[config.mk]
export PLATFORM = ihp-sg13g2
export DESIGN_NAME = pipe_adder
export DESIGN_NICKNAME = d
export VERILOG_FILES = /design/src/rtl/pipe_adder.sv
export SDC_FILE = /design/constraint.sdc
export NUM_CORES = 1
export LEC_CHECK = 0
export BUFFER_PORTS_ARGS = -buffer_cell sg13g2_buf_4
export CORE_MARGIN = 35
export CORE_UTILIZATION = 32
export CTS_CLUSTER_SIZE = 7
export DETAILED_ROUTE_END_ITERATION = 10
export PLACE_DENSITY_LB_ADDON = 0.3
export RECOVER_POWER = 50
export SETUP_SLACK_MARGIN = 0.15
export SYNTH_ARGS = -nofsm -noshare
export SYNTH_HDL_FRONTEND = slang
export SYNTH_SLANG_ARGS = --single-unit
[constraint.sdc]
create_clock -name clk -period 0.9 [get_ports clk]
set_input_delay 0.045 -clock clk [delete_from_list [all_inputs] [get_ports clk]]
set_output_delay 0.045 -clock clk [all_outputs]
set_load 0.01 [all_outputs]
[src/rtl/pipe_adder.sv]
// Pipelined ripple-carry adder: SEG carry bits resolved per stage, valid/ready with global-enable stall.
// Optional macro PIPE_ADDER_SAT_EN clamps sum to the signed range on overflow.
module pipe_adder #(
  parameter int unsigned WIDTH = 16,
  parameter int unsigned SEG   = 4
) (
  input  logic             clk,
  input  logic             rst_n,
  input  logic             in_valid,
  output logic             in_ready,
  input  logic [WIDTH-1:0] a,
  input  logic [WIDTH-1:0] b,
  input  logic             c_in,
  output logic             out_valid,
  input  logic             out_ready,
  output logic [WIDTH-1:0] sum,
  output logic             c_out,
  output logic             ovf
);

  localparam int unsigned STAGES = WIDTH / SEG;
  localparam int unsigned LAST   = STAGES - 1;
  localparam int unsigned MSB    = WIDTH - 1;
  localparam int unsigned SW     = SEG + 1;

  logic                adv;
  logic [STAGES-1:0]   vld_q;
  logic [STAGES-1:0]   cy_q;
  logic [WIDTH-1:0]    a_q   [STAGES];
  logic [WIDTH-1:0]    b_q   [STAGES];
  logic [WIDTH-1:0]    s_q   [STAGES];
  logic [WIDTH-1:0]    s_nxt [STAGES];
  logic [SEG:0]        seg_res [STAGES];
  logic [WIDTH-1:0]    raw_sum;
  logic [WIDTH-1:0]    sum_nxt;
  logic                ovf_nxt;

  assign adv      = !out_valid || out_ready;
  assign in_ready = adv;

  // Stage k resolves slice k using the carry registered into that stage
  always_comb begin
    for (int unsigned k = 0; k < STAGES; k++) begin
      seg_res[k] = SW'(a_q[k][k*SEG +: SEG]) + SW'(b_q[k][k*SEG +: SEG]) + SW'(cy_q[k]);
      s_nxt[k]   = s_q[k];
      s_nxt[k][k*SEG +: SEG] = seg_res[k][SEG-1:0];
    end
  end

  // Final-stage overflow detection and optional clamp
  always_comb begin
    raw_sum = s_nxt[LAST];
    ovf_nxt = (a_q[LAST][MSB] == b_q[LAST][MSB]) && (raw_sum[MSB] != a_q[LAST][MSB]);
    sum_nxt = raw_sum;
`ifdef PIPE_ADDER_SAT_EN
    if (ovf_nxt) begin
      sum_nxt = a_q[LAST][MSB] ? {1'b1, {(WIDTH-1){1'b0}}} : {1'b0, {(WIDTH-1){1'b1}}};
    end
`endif
  end

  always_ff @(posedge clk or negedge rst_n) begin
    if (!rst_n) begin
      vld_q     <= '0;
      cy_q      <= '0;
      for (int unsigned k = 0; k < STAGES; k++) begin
        a_q[k] <= '0;
        b_q[k] <= '0;
        s_q[k] <= '0;
      end
      out_valid <= 1'b0;
      sum       <= '0;
      c_out     <= 1'b0;
      ovf       <= 1'b0;
    end else if (adv) begin
      vld_q[0] <= in_valid;
      a_q[0]   <= a;
      b_q[0]   <= b;
      cy_q[0]  <= c_in;
      s_q[0]   <= '0;
      for (int unsigned k = 1; k < STAGES; k++) begin
        vld_q[k] <= vld_q[k-1];
        a_q[k]   <= a_q[k-1];
        b_q[k]   <= b_q[k-1];
        cy_q[k]  <= seg_res[k-1][SEG];
        s_q[k]   <= s_nxt[k-1];
      end
      out_valid <= vld_q[LAST];
      // Result registers only move on a real beat so they hold the last result across bubbles
      if (vld_q[LAST]) begin
        sum   <= sum_nxt;
        c_out <= seg_res[LAST][SEG];
        ovf   <= ovf_nxt;
      end
    end
  end

endmodule
[ihp-sg13g2_excerpts/config.mk]
# From ihp-sg13g2/config.mk (excerpt)
# A value set with ?= is a default, which the design's own settings replace.
export DONT_USE_CELLS += \
sg13g2_lgcp_1 \
sg13g2_sighold \
sg13g2_slgcp_1 \
sg13g2_dfrbp_2
export IO_PLACER_V ?= Metal2
export IO_PLACER_H ?= Metal3
export MIN_ROUTING_LAYER    ?= Metal2
export MAX_ROUTING_LAYER    ?= Metal5
[ihp-sg13g2_excerpts/tech.lef]
# From ihp-sg13g2/lef/sg13g2_tech.lef (excerpt)
LAYER Metal2
  TYPE ROUTING ;
  DIRECTION VERTICAL ;
  PITCH 0.48 ;
  WIDTH 0.20 ;
END Metal2
LAYER Metal3
  TYPE ROUTING ;
  DIRECTION HORIZONTAL ;
  PITCH 0.42 ;
  WIDTH 0.20 ;
END Metal3
LAYER Metal4
  TYPE ROUTING ;
  DIRECTION VERTICAL ;
  PITCH 0.48 ;
  WIDTH 0.20 ;
END Metal4
LAYER Metal5
  TYPE ROUTING ;
  DIRECTION HORIZONTAL ;
  PITCH 0.42 ;
  WIDTH 0.20 ;
END Metal5
# From ihp-sg13g2/lef/sg13g2_stdcell.lef (excerpt)
SITE CoreSite
  CLASS CORE ;
  SIZE 0.48 BY 3.78 ;
END CoreSite
[ihp-sg13g2_excerpts/setRC.tcl]
# From ihp-sg13g2/setRC.tcl (excerpt)
# Resistance in kohm and capacitance in pF, per um of wire. Final timing uses extracted values instead.
set_layer_rc -layer Metal2 -resistance 2.53519E-03 -capacitance 1.69121E-04
set_layer_rc -layer Metal3 -resistance 1.54329E-03 -capacitance 1.82832E-04
set_layer_rc -layer Metal4 -resistance 6.31424E-04 -capacitance 1.66454E-04
set_layer_rc -layer Metal5 -resistance 6.84051E-04 -capacitance 8.57431E-05
set_wire_rc -signal -resistance 2.07259E-03 -capacitance 1.73072E-04
set_wire_rc -clock -resistance 2.48603E-03 -capacitance 1.44812E-04
[ihp-sg13g2_excerpts/cells.lib]
/* Parts of the Liberty data used for synthesis and timing (excerpt, values as in the source). It
   holds, for a selection of cell families, the type with the most instances after synthesis of the
   first run. Some cells of the worst setup path after synthesis of the first run are included.
   Delay tables are given for some arcs of that path, cut to the rows and columns near its slews and
   loads. Other cells, attributes and tables are omitted. */
/* ihp-sg13g2/lib/sg13g2_stdcell_typ_1p20V_25C.lib */
library (sg13g2_stdcell_typ_1p20V_25C) {
  delay_model : table_lookup;
  capacitive_load_unit (1,pf);
  leakage_power_unit : "1pW";
  time_unit : "1ns";
  voltage_unit : "1V";
  nom_temperature : 25;
  nom_voltage : 1.2;
  operating_conditions (sg13g2_stdcell_typ_1p20V_25C) {
    process : 1;
    temperature : 25;
    voltage : 1.2;
  }
  lu_table_template (TIMING_DELAY_7x7ds1) {
    variable_1 : input_net_transition;
    variable_2 : total_output_net_capacitance;
  }
  cell (sg13g2_a21oi_2) {
    area : 14.5152;
    pin (Y) {
      direction : "output";
      function : "!((A1*A2)+B1)";
      timing () {
        related_pin : "A2";
        timing_sense : negative_unate;
        timing_type : combinational;
        cell_fall (TIMING_DELAY_7x7ds1) {
          index_1 ("0.0186, 0.0966");
          index_2 ("0.001, 0.0468");
          values ( \
            "0.0407251, 0.137925", \
            "0.0687005, 0.175312" \
          );
        }
      }
    }
    pin (A1) {
      direction : "input";
      capacitance : 0.00581304;
      rise_capacitance : 0.00575811;
      fall_capacitance : 0.00586796;
    }
    pin (A2) {
      direction : "input";
      capacitance : 0.00608028;
      rise_capacitance : 0.00617136;
      fall_capacitance : 0.0059892;
    }
    pin (B1) {
      direction : "input";
      capacitance : 0.00564011;
      rise_capacitance : 0.00578165;
      fall_capacitance : 0.00549856;
    }
  }
  cell (sg13g2_buf_16) {
    area : 45.36;
    pin (X) {
      direction : "output";
      function : "A";
      timing () {
        related_pin : "A";
        timing_sense : positive_unate;
        timing_type : combinational;
        cell_rise (TIMING_DELAY_7x7ds1) {
          index_1 ("0.0186, 0.0966");
          index_2 ("0.001, 0.3744");
          values ( \
            "0.0559696, 0.129942", \
            "0.09361, 0.168776" \
          );
        }
      }
    }
    pin (A) {
      direction : "input";
      capacitance : 0.0170499;
      rise_capacitance : 0.0173358;
      fall_capacitance : 0.016764;
    }
  }
  cell (sg13g2_dfrbpq_1) {
    area : 48.9888;
    cell_leakage_power : 510.516;
    pin (Q) {
      direction : "output";
      function : "IQ";
      timing () {
        related_pin : "CLK";
        timing_sense : non_unate;
        timing_type : rising_edge;
        cell_rise (TIMING_DELAY_7x7ds1) {
          index_1 ("0.0186, 0.0966");
          index_2 ("0.001, 0.0234");
          values ( \
            "0.156312, 0.221556", \
            "0.193883, 0.259702" \
          );
        }
      }
    }
    pin (CLK) {
      direction : "input";
      capacitance : 0.00276968;
      rise_capacitance : 0.00296935;
      fall_capacitance : 0.00253673;
    }
    pin (D) {
      direction : "input";
      capacitance : 0.00141962;
      rise_capacitance : 0.00140953;
      fall_capacitance : 0.00142972;
    }
    pin (RESET_B) {
      direction : "input";
      capacitance : 0.00508666;
      rise_capacitance : 0.00509659;
      fall_capacitance : 0.00507838;
    }
    ff (IQ,IQN) {
      clear : "RESET_B'";
      clocked_on : "CLK";
      next_state : "D";
    }
  }
  cell (sg13g2_mux2_1) {
    area : 18.144;
    cell_leakage_power : 246.339;
    pin (X) {
      direction : "output";
      function : "(!S*A0)+(S*A1)";
    }
    pin (A0) {
      direction : "input";
      capacitance : 0.00278055;
      rise_capacitance : 0.00282301;
      fall_capacitance : 0.00273808;
    }
    pin (A1) {
      direction : "input";
      capacitance : 0.00288461;
      rise_capacitance : 0.0029269;
      fall_capacitance : 0.00284232;
    }
    pin (S) {
      direction : "input";
      capacitance : 0.00505031;
      rise_capacitance : 0.00509659;
      fall_capacitance : 0.00500403;
    }
  }
  cell (sg13g2_nand2_1) {
    area : 7.2576;
    cell_leakage_power : 81.2456;
    pin (Y) {
      direction : "output";
      function : "!(A*B)";
    }
    pin (A) {
      direction : "input";
      capacitance : 0.00288593;
      rise_capacitance : 0.00292764;
      fall_capacitance : 0.00284422;
    }
    pin (B) {
      direction : "input";
      capacitance : 0.00297812;
      rise_capacitance : 0.00309603;
      fall_capacitance : 0.0028602;
    }
  }
  cell (sg13g2_nand4_1) {
    area : 10.8864;
    pin (Y) {
      direction : "output";
      function : "!(A*B*C*D)";
      timing () {
        related_pin : "B";
        timing_sense : negative_unate;
        timing_type : combinational;
        cell_rise (TIMING_DELAY_7x7ds1) {
          index_1 ("0.0186, 0.0966, 0.174");
          index_2 ("0.001, 0.0234");
          values ( \
            "0.0312434, 0.0946567", \
            "0.059887, 0.138172", \
            "0.0758231, 0.173476" \
          );
        }
      }
    }
    pin (A) {
      direction : "input";
      capacitance : 0.00287103;
      rise_capacitance : 0.00290247;
      fall_capacitance : 0.00283958;
    }
    pin (B) {
      direction : "input";
      capacitance : 0.00301034;
      rise_capacitance : 0.00310698;
      fall_capacitance : 0.00291369;
    }
    pin (C) {
      direction : "input";
      capacitance : 0.00302907;
      rise_capacitance : 0.00313842;
      fall_capacitance : 0.00291972;
    }
    pin (D) {
      direction : "input";
      capacitance : 0.00299934;
      rise_capacitance : 0.00312127;
      fall_capacitance : 0.00287742;
    }
  }
  cell (sg13g2_nor3_2) {
    area : 16.3296;
    pin (Y) {
      direction : "output";
      function : "!(A+B+C)";
      timing () {
        related_pin : "B";
        timing_sense : negative_unate;
        timing_type : combinational;
        cell_rise (TIMING_DELAY_7x7ds1) {
          index_1 ("0.0186, 0.0966");
          index_2 ("0.001, 0.0468");
          values ( \
            "0.0646975, 0.269395", \
            "0.0892436, 0.298488" \
          );
        }
      }
    }
    pin (A) {
      direction : "input";
      capacitance : 0.00575969;
      rise_capacitance : 0.00569391;
      fall_capacitance : 0.00582547;
    }
    pin (B) {
      direction : "input";
      capacitance : 0.0057518;
      rise_capacitance : 0.00575015;
      fall_capacitance : 0.00575344;
    }
    pin (C) {
      direction : "input";
      capacitance : 0.00557185;
      rise_capacitance : 0.00574315;
      fall_capacitance : 0.00540054;
    }
  }
  cell (sg13g2_o21ai_1) {
    area : 9.072;
    cell_leakage_power : 126.64;
    pin (Y) {
      direction : "output";
      function : "!((A1+A2)*B1)";
      timing () {
        related_pin : "A1";
        timing_sense : negative_unate;
        timing_type : combinational;
        cell_fall (TIMING_DELAY_7x7ds1) {
          index_1 ("0.0966, 0.174, 0.3294");
          index_2 ("0.001, 0.0234");
          values ( \
            "0.0732122, 0.176555", \
            "0.089886, 0.206298", \
            "0.11147, 0.254549" \
          );
        }
      }
    }
    pin (A1) {
      direction : "input";
      capacitance : 0.00337155;
      rise_capacitance : 0.00346418;
      fall_capacitance : 0.00327892;
    }
    pin (A2) {
      direction : "input";
      capacitance : 0.0033406;
      rise_capacitance : 0.00352754;
      fall_capacitance : 0.00315366;
    }
    pin (B1) {
      direction : "input";
      capacitance : 0.00320963;
      rise_capacitance : 0.00329962;
      fall_capacitance : 0.00311964;
    }
  }
  cell (sg13g2_or4_1) {
    area : 14.5152;
    pin (X) {
      direction : "output";
      function : "(A+B+C+D)";
      timing () {
        related_pin : "B";
        timing_sense : positive_unate;
        timing_type : combinational;
        cell_fall (TIMING_DELAY_7x7ds1) {
          index_1 ("0.0966, 0.174");
          index_2 ("0.001, 0.0234");
          values ( \
            "0.207851, 0.294941", \
            "0.227657, 0.315357" \
          );
        }
      }
    }
    pin (A) {
      direction : "input";
      capacitance : 0.00258785;
      rise_capacitance : 0.00260102;
      fall_capacitance : 0.00257468;
    }
    pin (B) {
      direction : "input";
      capacitance : 0.00249715;
      rise_capacitance : 0.00253225;
      fall_capacitance : 0.00246206;
    }
    pin (C) {
      direction : "input";
      capacitance : 0.00246439;
      rise_capacitance : 0.00251537;
      fall_capacitance : 0.00241342;
    }
    pin (D) {
      direction : "input";
      capacitance : 0.00238229;
      rise_capacitance : 0.00248657;
      fall_capacitance : 0.00227801;
    }
  }
}
# After elaboration in Yosys (flattened, before gate mapping)
# Cells that the tools add are included.
totals:
  out_inout_bits: 20
  register_bits: 179
  word_cells: 31
  input_bits: 37
op_classes:
  n_eq_ne: 2
  addsub: 8
  reduce_logical: 4
op_table:
  columns: ["operator", "n"]
  rows:
  - ["adder 4 x 4 -> 5 bit", 4]
  - ["adder 5 x 1 -> 5 bit", 4]
  - ["AND reduction 2 bit", 1]
  - ["== test 1 bit", 1]
  - ["logical AND 1 bit", 1]
  - ["zero test 1 bit", 1]
  - ["logical OR 1 bit", 1]
  - ["inequality test 1 bit", 1]

# Depth between registers and ports, before layout
# Gate-level depths: netlist of the first run.
logic_depth:
  depth_word: 4
  depth_mapped: 8
  depth_no_buf: 6

# Worst setup path after synthesis of the first run
# No wires, ideal clock.
synth_path:
  kind: "reg2reg"
  from: "reg b_q[12] in the netlist's numbering"
  to: "reg ovf"
  stages_incl_launch_ff: 7
  period_less_slack_ps: 965
  n_path_buf: 1
  setup_slack_ps: -65
  setup_time_ps: 123
  required_ps: 777
  t_arrival_ps: 842
  path_cell_list: "dfrbpq_1 -> buf_16 -> a21oi_2 -> nor3_2 -> o21ai_1 -> or4_1 -> nand4_1"
synth_between:
  elab_chain_len: 4
synth_rtl:
  columns: ["element", "line_no", "rtl"]
  rows:
  - ["start: declaration", "30", "logic [WIDTH-1:0] b_q [STAGES];"]
  - ["start signal: indexed assignment", "84", "b_q[k] <= b_q[k-1];"]
  - ["adder 4 x 4 -> 5 bit", "44", "seg_res[k] = SW'(a_q[k][k*SEG +: SEG]) + SW'(b_q[k][k*SEG +: SEG]) + SW'(cy_q[k]);"]
  - ["adder 5 x 1 -> 5 bit", "44", null]
  - ["inequality test 1 bit", "53", "ovf_nxt = (a_q[LAST][MSB] == b_q[LAST][MSB]) && (raw_sum[MSB] != a_q[LAST][MSB]);"]
  - ["logical AND 1 bit", "53", null]
  - ["end signal: assignment", "93", "ovf <= ovf_nxt;"]
  - ["end: declaration", "18", "output logic ovf"]
# No other way between the ends.
# A chain may end at the register's enable or synchronous reset.

# Worst setup path after layout of the first run
layout_path:
  from: "reg out_valid"
  to: "reg sum[6]"
layout_between:
  elab_chain_len: 3
layout_rtl:
  columns: ["element", "line_no", "rtl"]
  rows:
  - ["start: declaration", "14", "output logic out_valid,"]
  - ["start signal: assignment", "88", "out_valid <= vld_q[LAST];"]
  - ["zero test 1 bit", "38", "assign adv = !out_valid || out_ready;"]
  - ["logical OR 1 bit", "38", null]
  - ["AND reduction 2 bit (no source line)", null, null]
  - ["end signal: assignment", "91", "sum <= sum_nxt;"]
  - ["end: declaration", "16", "output logic [WIDTH-1:0] sum,"]
# No other way between the ends.

# Use of the excerpt's cells after synthesis of the first run
synth_cells_by_type:
  columns: ["lib_cell", "n", "area_um2"]
  rows:
  - ["dfrbpq_1", 131, 6417.5]
  - ["mux2_1", 110, 1995.8]
  - ["nand2_1", 30, 217.7]
  - ["o21ai_1", 22, 199.6]
  - ["nand4_1", 6, 65.3]
  - ["or4_1", 4, 58.1]
  - ["a21oi_2", 3, 43.5]
  - ["nor3_2", 2, 32.7]
  - ["buf_16", 1, 45.4]
  - ["types not in the excerpt (24)", 122, 1433.3]
  - ["all cells", 431, 10508.9]

# Worst setup path after synthesis of the first run, arc by arc
# No wires, ideal clock.
synth_launch:
  kind: "reg2reg"
  launch_clock_arrival_ns: 0.0000
synth_path_arcs:
  columns: ["lib_cell", "pins", "edges", "input_slew_ns", "load_pF", "cell_delay_ns", "out_arrival_ns"]
  rows:
  - ["dfrbpq_1", "CLK -> Q", "rise -> rise", 0.0000, 0.0173, 0.1948, 0.1948]
  - ["buf_16", "A -> X", "rise -> rise", 0.0798, 0.0267, 0.0907, 0.2855]
  - ["a21oi_2", "A2 -> Y", "rise -> fall", 0.0235, 0.0058, 0.0526, 0.3382]
  - ["nor3_2", "B -> Y", "fall -> rise", 0.0505, 0.0094, 0.1127, 0.4508]
  - ["o21ai_1", "A1 -> Y", "rise -> fall", 0.0973, 0.0139, 0.1329, 0.5837]
  - ["or4_1", "B -> X", "fall -> fall", 0.1041, 0.0029, 0.2172, 0.8009]
  - ["nand4_1", "B -> Y", "fall -> rise", 0.0420, 0.0014, 0.0411, 0.8420]
synth_path_end:
  t_arrival_ns: 0.8420
  required_ns: 0.7771
  setup_slack_ns: -0.0649

==> key figures, run 1 <==
Routing
  – Number of vias per cell: 5.687
  – ANT nets after route: 0
  – Drt drc: 0
  – Wire length on Metal2: 10,380 um
  – Routed len/inst: 27.46 um
  – Vias after detailed routing: 3,850
  – WL Metal4: 48 um
  – Drt total wl: 18,590 um
  – Iteration-0 DRC Markers: 159
  – Drt first pass iters: 5
  – Routed length on Metal3: 8160 um

Timing
  – PnR worst setup slack: -0.1740 ns
  – Worst Max-Slew Pin Slew: 0.2316 ns
  – Final Skew: 0.004776 ns
  – Final setup viols: 137
  – Crit path time final: 1.074 ns
  – Fmax: 931.1 MHz
  – Rel. slew slack: 90.76%
  – Unrepaired setup endpoints after global routing: true
  – Final Hold Vio Count: 0
  – Period utilization: 119.3%
  – TNS Setup: -13.32 ns
  – Pins over their fanout limit: 1
  – Slew Limit Fails: 0

Clock tree
  – Buffer depth of the longest clock path: 3
  – Clock Latency Late Sink: 0.37 ns
  – Total CTS buffers: 49
  – Sink Count: 131
  – H-tree levels: 5
  – Root Driver: buf_8
  – CTS tree: done
  – Clk pin slew, worst setup/hold paths: 0.02 ns

Global route
  – GRT Overall Usage: 3.877%
  – Total global routing overflow: 0
  – Largest net degree at the start of global routing: 17
  – First-pass GRT wire length: 27,790 um
  – Initial antenna violation count: 0
  – Vias in the first global route: 4,218

Synth
  – Count leader, synth: dfrbpq_1
  – Mapped Area: 10,510 um2
  – Post-synthesis cell type count: 33
  – Seq cells post-synth: 131
  – Post-synth top cells: 131 x dfrbpq_1, 110 x mux2_1, 30 x nand2_1, 22 x o21ai_1, 17 x a21oi_1
  – Top cells by area, synth: dfrbpq_1 61%, mux2_1 19%, nand2_1 2.1%
  – Ys Warns: 1
  – Cells after synthesis: 431
  – Sequential area share after synthesis: 61.07%
  – Top FF cell, synth: dfrbpq_1
  – Syn Nets: 468
  – Synth top area share: 61.07%
  – Yosys top cell by area: dfrbpq_1
  – Syn avg cell area: 24.38 um2

Power
  – Sw Ratio: 21.55%
  – Clk pwr share: 26.0%
  – Peak VDD IR: 18.14 mV
  – Cell Pwr Density: 1801 nW/um2
  – LEAKAGE: 1205 nW
  – Register share of total power: 43.8%
  – Gate power share: 30.2%
  – Cell-internal power: 0.02235 W
  – Sw Pwr: 0.006139 W

Worst setup path
  – Arrival time at the worst endpoint: 1.32 ns
  – Worst path top cell family by delay: buffers and inverters
  – Buffers and inverters on the worst path: 5
  – Crit path required time: 1.15 ns
  – Crit. End Element: flip-flop
  – Slowest CP cell: dfrbpq_2
  – Startpoint types: flip-flop
  – Crit-path cells: nor2b_2 -> buf_8 -> inv_8 -> buf_16 -> nand2_2 -> buf_8 -> buf_16 -> mux2_1
  – Instance count on the critical path: 8
  – Worst r2r src: out_valid
  – Critical R2R Capture: sum[6]
  – Worst-path fanout max: 7
  – Critical path class: flip-flop to flip-flop
  – Largest stage delay, worst path: 0.19 ns
  – Setup slack, reg-to-reg: -0.17 ns
  – Reg2reg path depth: 8
  – Worst Setup EP: sum[6]
  – Setup crit start: out_valid

Place
  – Post-place setup slack: -0.08378 ns
  – Post-DP HPWL: 13,200 um
  – Port Buf Inserts: 56
  – Dpl cells: 554
  – GPL Wtd Cong: 0.4922

Cells and area
  – Ant diodes: 0
  – P&R area growth vs syn: 50.54%
  – Fin cells: 677
  – Share of cells above drive strength 1: 32.79%
  – Register area: 6454 um2
  – # fillers: 1,691
  – Nets: 711
  – Area of the multi-input gates: 3729 um2

Hold path
  – Hold depth: 8
  – Min-Delay Path Class: input pin to flip-flop

Run status
  – Failing checks: max-fanout violations, negative setup slack
  – Status: complete, but fails checks

Die
  – # rows: 47
  – Die area: 63,110 um2
  – Die H: 251.2 um
  – Starting utilization of the core area: 32.69%
  – Core ar.: 32,150 um2
  – Io pins: 57
  – Die Width: 251.2 um
  – # Taps: 0

Run
  – MaxCap Viol Count: 0
## layer usage
layer | global-route usage, % | vias to the layer above | part of all wire (%)
Metal5 | 0 | - | 0
Metal4 | 0 | 0 | 0.26
Metal3 | 6.554 | 18 | 44
Metal2 | 9.205 | 1720 | 56
Metal1 | - | 2112 | -
## power by group through the flow
stage | clock (W) | sequential, W | combinational [W]
after global routing | 0.00780 | 0.0127 | 0.00929
after CTS | 0.00747 | 0.0124 | 0.00673
final | 0.00740 | 0.0125 | 0.00861
after global placement | 0 | 0.0124 | 0.00609
after floorplan | 0 | 0.0122 | 0.00469
after detailed placement | 0 | 0.0124 | 0.00619
## worst min-delay path by stage
stage | from | to | slack (ns)
after global routing | b[2] | b_q[50] | 0.19
after detailed placement | b[2] | b_q[50] | 0.22
after global placement | b[2] | b_q[50] | 0.21
after floorplan | rst_n | a_q[12] | 0.14
final | out_ready | out_valid | 0.21
after CTS | out_ready | a_q[26] | 0.19
## flip-flops by register name, indices dropped and copies added (netlist names)
register   flops
ovf            1
c_out          1
vld_q          4
b_q           40
raw_sum       12
out_valid      1
a_q           40
cy_q           4
sum           16
s_nxt         12
## cells in the final DEF (no fill, tap or decap), types with 12 or more instances in the layout
cell	n
dfrbpq_1	111
mux2_1	110
buf_1	72
buf_16	56
buf_8	49
buf_4	48
dlygate4sd3_1	35
o21ai_1	22
dfrbpq_2	20
nand2_2	18
xnor2_1	15
xor2_1	13
nand2_1	13
nor2_1	12
## worst register-to-register path, stage by stage, from the launching register on
cell and delay (ns):
dfrbpq_2 0.19, nor2b_2 0.13, buf_8 0.10, inv_8 0.03
buf_16 0.08, nand2_2 0.09, buf_8 0.11, buf_16 0.07
mux2_1 0.15
## kinds of logic after synthesis
group | share of synthesized area [%]
buffers and inverters | 4.541
AND/OR/NAND/NOR | 6.923
multiplexers | 18.99
flip-flops | 61.07
AO/OA/AOI/OAI | 4.609
XOR/XNOR | 3.867
## per-stage QoR
stage	hold WS [ns]	area [um2]	utilization (%)	total power, W
detailed placement	0.2173	11840	36.83	0.01862
global placement	0.2091	11840	36.83	0.01848
floorplan	0.1406	10740	-	0.01692
finish	0.2056	15820	49.21	0.02849
global route	0.1917	15820	49.21	0.02980
CTS	0.1878	14260	44.36	0.02660
## repair_timing
item | CTS | global route
cloned | 0 | 0
setup endpoints to repair | 133 | 147
hold buffers | 35 | 0
setup buffers | 6 | 28
resized for setup | 33 | 123
endpoints found under the hold margin | 36 | 0
pin swaps | 0 | 15
## final cells by class
| type | instances | area share, % |
|---|---|---|
| sequential | 131 | 40.80 |
| timing repair buffer | 220 | 25.71 |
| multi-input combinational | 268 | 23.57 |
| clock buffer | 51 | 9.600 |
| inverter | 4 | 0.2179 |
| clock inverter | 3 | 0.1032 |
(Power assumes the default switching activity.)
==> run 2, diff against run 1 <==
--- a/config.mk
+++ b/config.mk
@@ -10,7 +10,7 @@
 export CORE_UTILIZATION = 32
 export CTS_CLUSTER_SIZE = 7
 export DETAILED_ROUTE_END_ITERATION = 10
-export PLACE_DENSITY_LB_ADDON = 0.3
+export PLACE_DENSITY = 0.61
 export RECOVER_POWER = 50
 export SETUP_SLACK_MARGIN = 0.15
 export SYNTH_ARGS = -nofsm -noshare
==> key figures, run 2 (same netlist as run 1, synthesis figures left out) <==
Power
  – Gate power share: 26.5% (was 30.2%)
  – Cell-internal power: 0.02115 W (was 0.02235 W)
  – Peak VDD IR: 23.06 mV (was 18.14 mV)
  – Sw Ratio: 21.34% (was 21.55%)
  – LEAKAGE: 1243 nW (was 1205 nW)
  – Clk pwr share: 27.3% (was 26.0%)
  – Cell Pwr Density: 1843 nW/um2 (was 1801 nW/um2)
  – Register share of total power: 46.2% (was 43.8%)
  – Sw Pwr: 0.005737 W (was 0.006139 W)

Timing
  – Worst Max-Slew Pin Slew: 0.2406 ns (was 0.2316 ns)
  – Pins over their fanout limit: 1 (unchanged)
  – Final setup viols: 126 (was 137)
  – Final Hold Vio Count: 0 (unchanged)
  – Unrepaired setup endpoints after global routing: true (unchanged)
  – PnR worst setup slack: -0.1710 ns (was -0.1740 ns)
  – Slew Limit Fails: 0 (unchanged)
  – Crit path time final: 1.071 ns (was 1.074 ns)
  – Final Skew: 0.02638 ns (was 0.004776 ns)
  – Rel. slew slack: 90.40% (was 90.76%)
  – Period utilization: 119.0% (was 119.3%)
  – Fmax: 933.7 MHz (was 931.1 MHz)

Worst setup path
  – Reg2reg path depth: 8 (unchanged)
  – Crit path required time: 0.85 ns (was 1.15 ns)
  – Worst r2r src: out_valid (unchanged)
  – Critical path class: flip-flop to primary output (was flip-flop to flip-flop)
  – Crit-path cells: nor2b_2 -> inv_4 -> buf_16 -> buf_16 -> buf_8 -> buf_8 (was nor2b_2 -> buf_8 -> inv_8 -> buf_16 -> nand2_2 -> buf_8 -> buf_16 -> mux2_1)
  – Setup slack, reg-to-reg: -0.17 ns (about the same)
  – Critical R2R Capture: sum[0] (was sum[6])
  – Arrival time at the worst endpoint: 1.03 ns (was 1.32 ns)
  – Startpoint types: flip-flop (unchanged)
  – Worst-path fanout max: 2 (was 7)
  – Slowest CP cell: dfrbpq_2 (unchanged)
  – Crit. End Element: primary output (was flip-flop)
  – Largest stage delay, worst path: 0.18 ns (was 0.19 ns)

Cells and area
  – Share of cells above drive strength 1: 27.20% (was 32.79%)
  – Ant diodes: 0 (unchanged)
  – Core Util, Final: 45.37% (was 49.21%)
  – P&R area growth vs syn: 38.80% (was 50.54%)
  – Area of the multi-input gates: 3656 um2 (was 3729 um2)
  – Design area: 14,590 um2 (was 15,820 um2)
  – Most frequent cells in the layout: 117 x dfrbpq_1, 110 x mux2_1, 79 x buf_1 (was 111 x dfrbpq_1, 110 x mux2_1, 72 x buf_1)
  – Top Registers: a_q: 40 flops, b_q: 40 flops, sum: 16 flops (unchanged)
  – Fin cells: 669 (was 677)
  – Nets: 703 (was 711)
  – # fillers: 1,804 (was 1,691)
  – Register area: 6443 um2 (was 6454 um2)
  – Commonest non-fill, non-tap cell in the layout: dfrbpq_1 (unchanged)

Routing
  – Number of vias per cell: 5.475 (was 5.687)
  – Drt first pass iters: 4 (was 5)
  – Wire length on Metal2: 9435 um (was 10,380 um)
  – Routed len/inst: 25.68 um (was 27.46 um)
  – Routed length on Metal3: 7674 um (was 8160 um)
  – Drt total wl: 17,180 um (was 18,590 um)
  – Drt drc: 0 (unchanged)
  – ANT nets after route: 0 (unchanged)
  – Iteration-0 DRC Markers: 112 (was 159)
  – WL Metal4: 68 um (was 48 um)
  – Vias after detailed routing: 3,663 (was 3,850)

Clock tree
  – Buffer depth of the longest clock path: 3 (unchanged)
  – Root Driver: buf_8 (unchanged)
  – H-tree levels: 5 (unchanged)
  – Total CTS buffers: 49 (unchanged)
  – Clock Latency Late Sink: 0.38 ns (was 0.37 ns)
  – CTS tree: done (unchanged)
  – Sink Count: 131 (unchanged)
  – Clk pin slew, worst setup/hold paths: 0.02 ns (about the same)

Die
  – # Taps: 0 (unchanged)
  – Die H: 251.2 um (unchanged)
  – Starting utilization of the core area: 32.69% (unchanged)
  – Die area: 63,110 um2 (unchanged)
  – Die Width: 251.2 um (unchanged)
  – # rows: 47 (unchanged)
  – Io pins: 57 (unchanged)
  – Core ar.: 32,150 um2 (unchanged)

Place
  – Dpl cells: 559 (was 554)
  – Port Buf Inserts: 56 (unchanged)
  – Post-place setup slack: -0.1506 ns (was -0.08378 ns)
  – DP Area: 11,860 um2 (was 11,840 um2)
  – GPL Wtd Cong: 0.4935 (was 0.4922)
  – Post-DP HPWL: 12,730 um (was 13,200 um)

Global route
  – Initial antenna violation count: 0 (unchanged)
  – Largest net degree at the start of global routing: 17 (unchanged)
  – Total global routing overflow: 0 (unchanged)
  – Vias in the first global route: 4,044 (was 4,218)
  – First-pass GRT wire length: 26,510 um (was 27,790 um)
  – GRT Overall Usage: 3.707% (was 3.877%)

Run
  – MaxCap Viol Count: 0 (unchanged)

Run status
  – Status: complete, but fails checks (unchanged)
  – Failing checks: max-fanout violations, negative setup slack (unchanged)

Hold path
  – Min-delay src: out_ready (unchanged)
  – Hold EP: raw_sum[10] (was out_valid)
  – Min-Delay Path Class: input pin to flip-flop (unchanged)
  – Hold depth: 5 (was 8)
## run 2: cell count changes in the layout (fill, tap and decap cells not counted), sizes merged
cell,previous run,this run
buf,236,228
## run 2: how the worst max path moves through the flow
stage                    from       end  slack [ns]
CTS                 out_valid  in_ready       -0.18
global placement    out_valid   b_q[43]       -0.13
floorplan           out_valid   b_q[44]      -0.006
finish              out_valid  in_ready       -0.17
global route        out_valid  in_ready       -0.24
detailed placement  out_valid   b_q[43]       -0.15
## run 2: critical path: cells and delay by family, from the launching register on
| family | cells | cell delay (ns) |
|---|---|---|
| buffers and inverters | 5 | 0.34 |
| DFF | 1 | 0.18 |
| and+or+nand+nor | 1 | 0.13 |
## run 2: per-layer routing
metal | vias up | part of all wire (%) | track usage, %
Metal5 | - | 0 | 0
Metal4 | 0 | 0.40 | 0
Metal3 | 12 | 45 | 6.286
Metal2 | 1553 | 55 | 8.780
Metal1 | 2098 | - | -
## run 2: what timing repair did
| action | in CTS | in global routing |
|---|---|---|
| setup buffers | 7 | 14 |
| resized for setup | 27 | 43 |
| setup endpoints to repair | 135 | 144 |
| hold buffers | 35 | 0 |
| endpoints found under the hold margin | 38 | 0 |
| pin swaps | 2 | 0 |
## run 2: power groups by stage
stage	clock [W]	combinational (W)	sequential, W
CTS	0.00745	0.00663	0.0124
global route	0.00777	0.00781	0.0127
global placement	0	0.00607	0.0124
detailed placement	0	0.00617	0.0124
floorplan	0	0.00469	0.0122
finish	0.00735	0.00712	0.0124
## run 2: metrics by stage
step | total power, W | hold slack [ns] | TNS [ns]
floorplan | 0.01692 | 0.1406 | -0.07785
global placement | 0.01845 | 0.2187 | -8.449
detailed placement | 0.01860 | 0.2204 | -9.056
CTS | 0.02648 | 0.1067 | -10.76
global route | 0.02823 | 0.1011 | -18.97
finish | 0.02689 | 0.1150 | -9.988
## run 2: area by class of cell
cell class              instances  share of cell area, %
clock buffers                  51                  10.41
clock inverters                 3                 0.1120
inverters                       4                 0.1866
multi-input cells             268                  25.07
flip-flops and latches        131                  44.17
repair buffers                212                  20.05
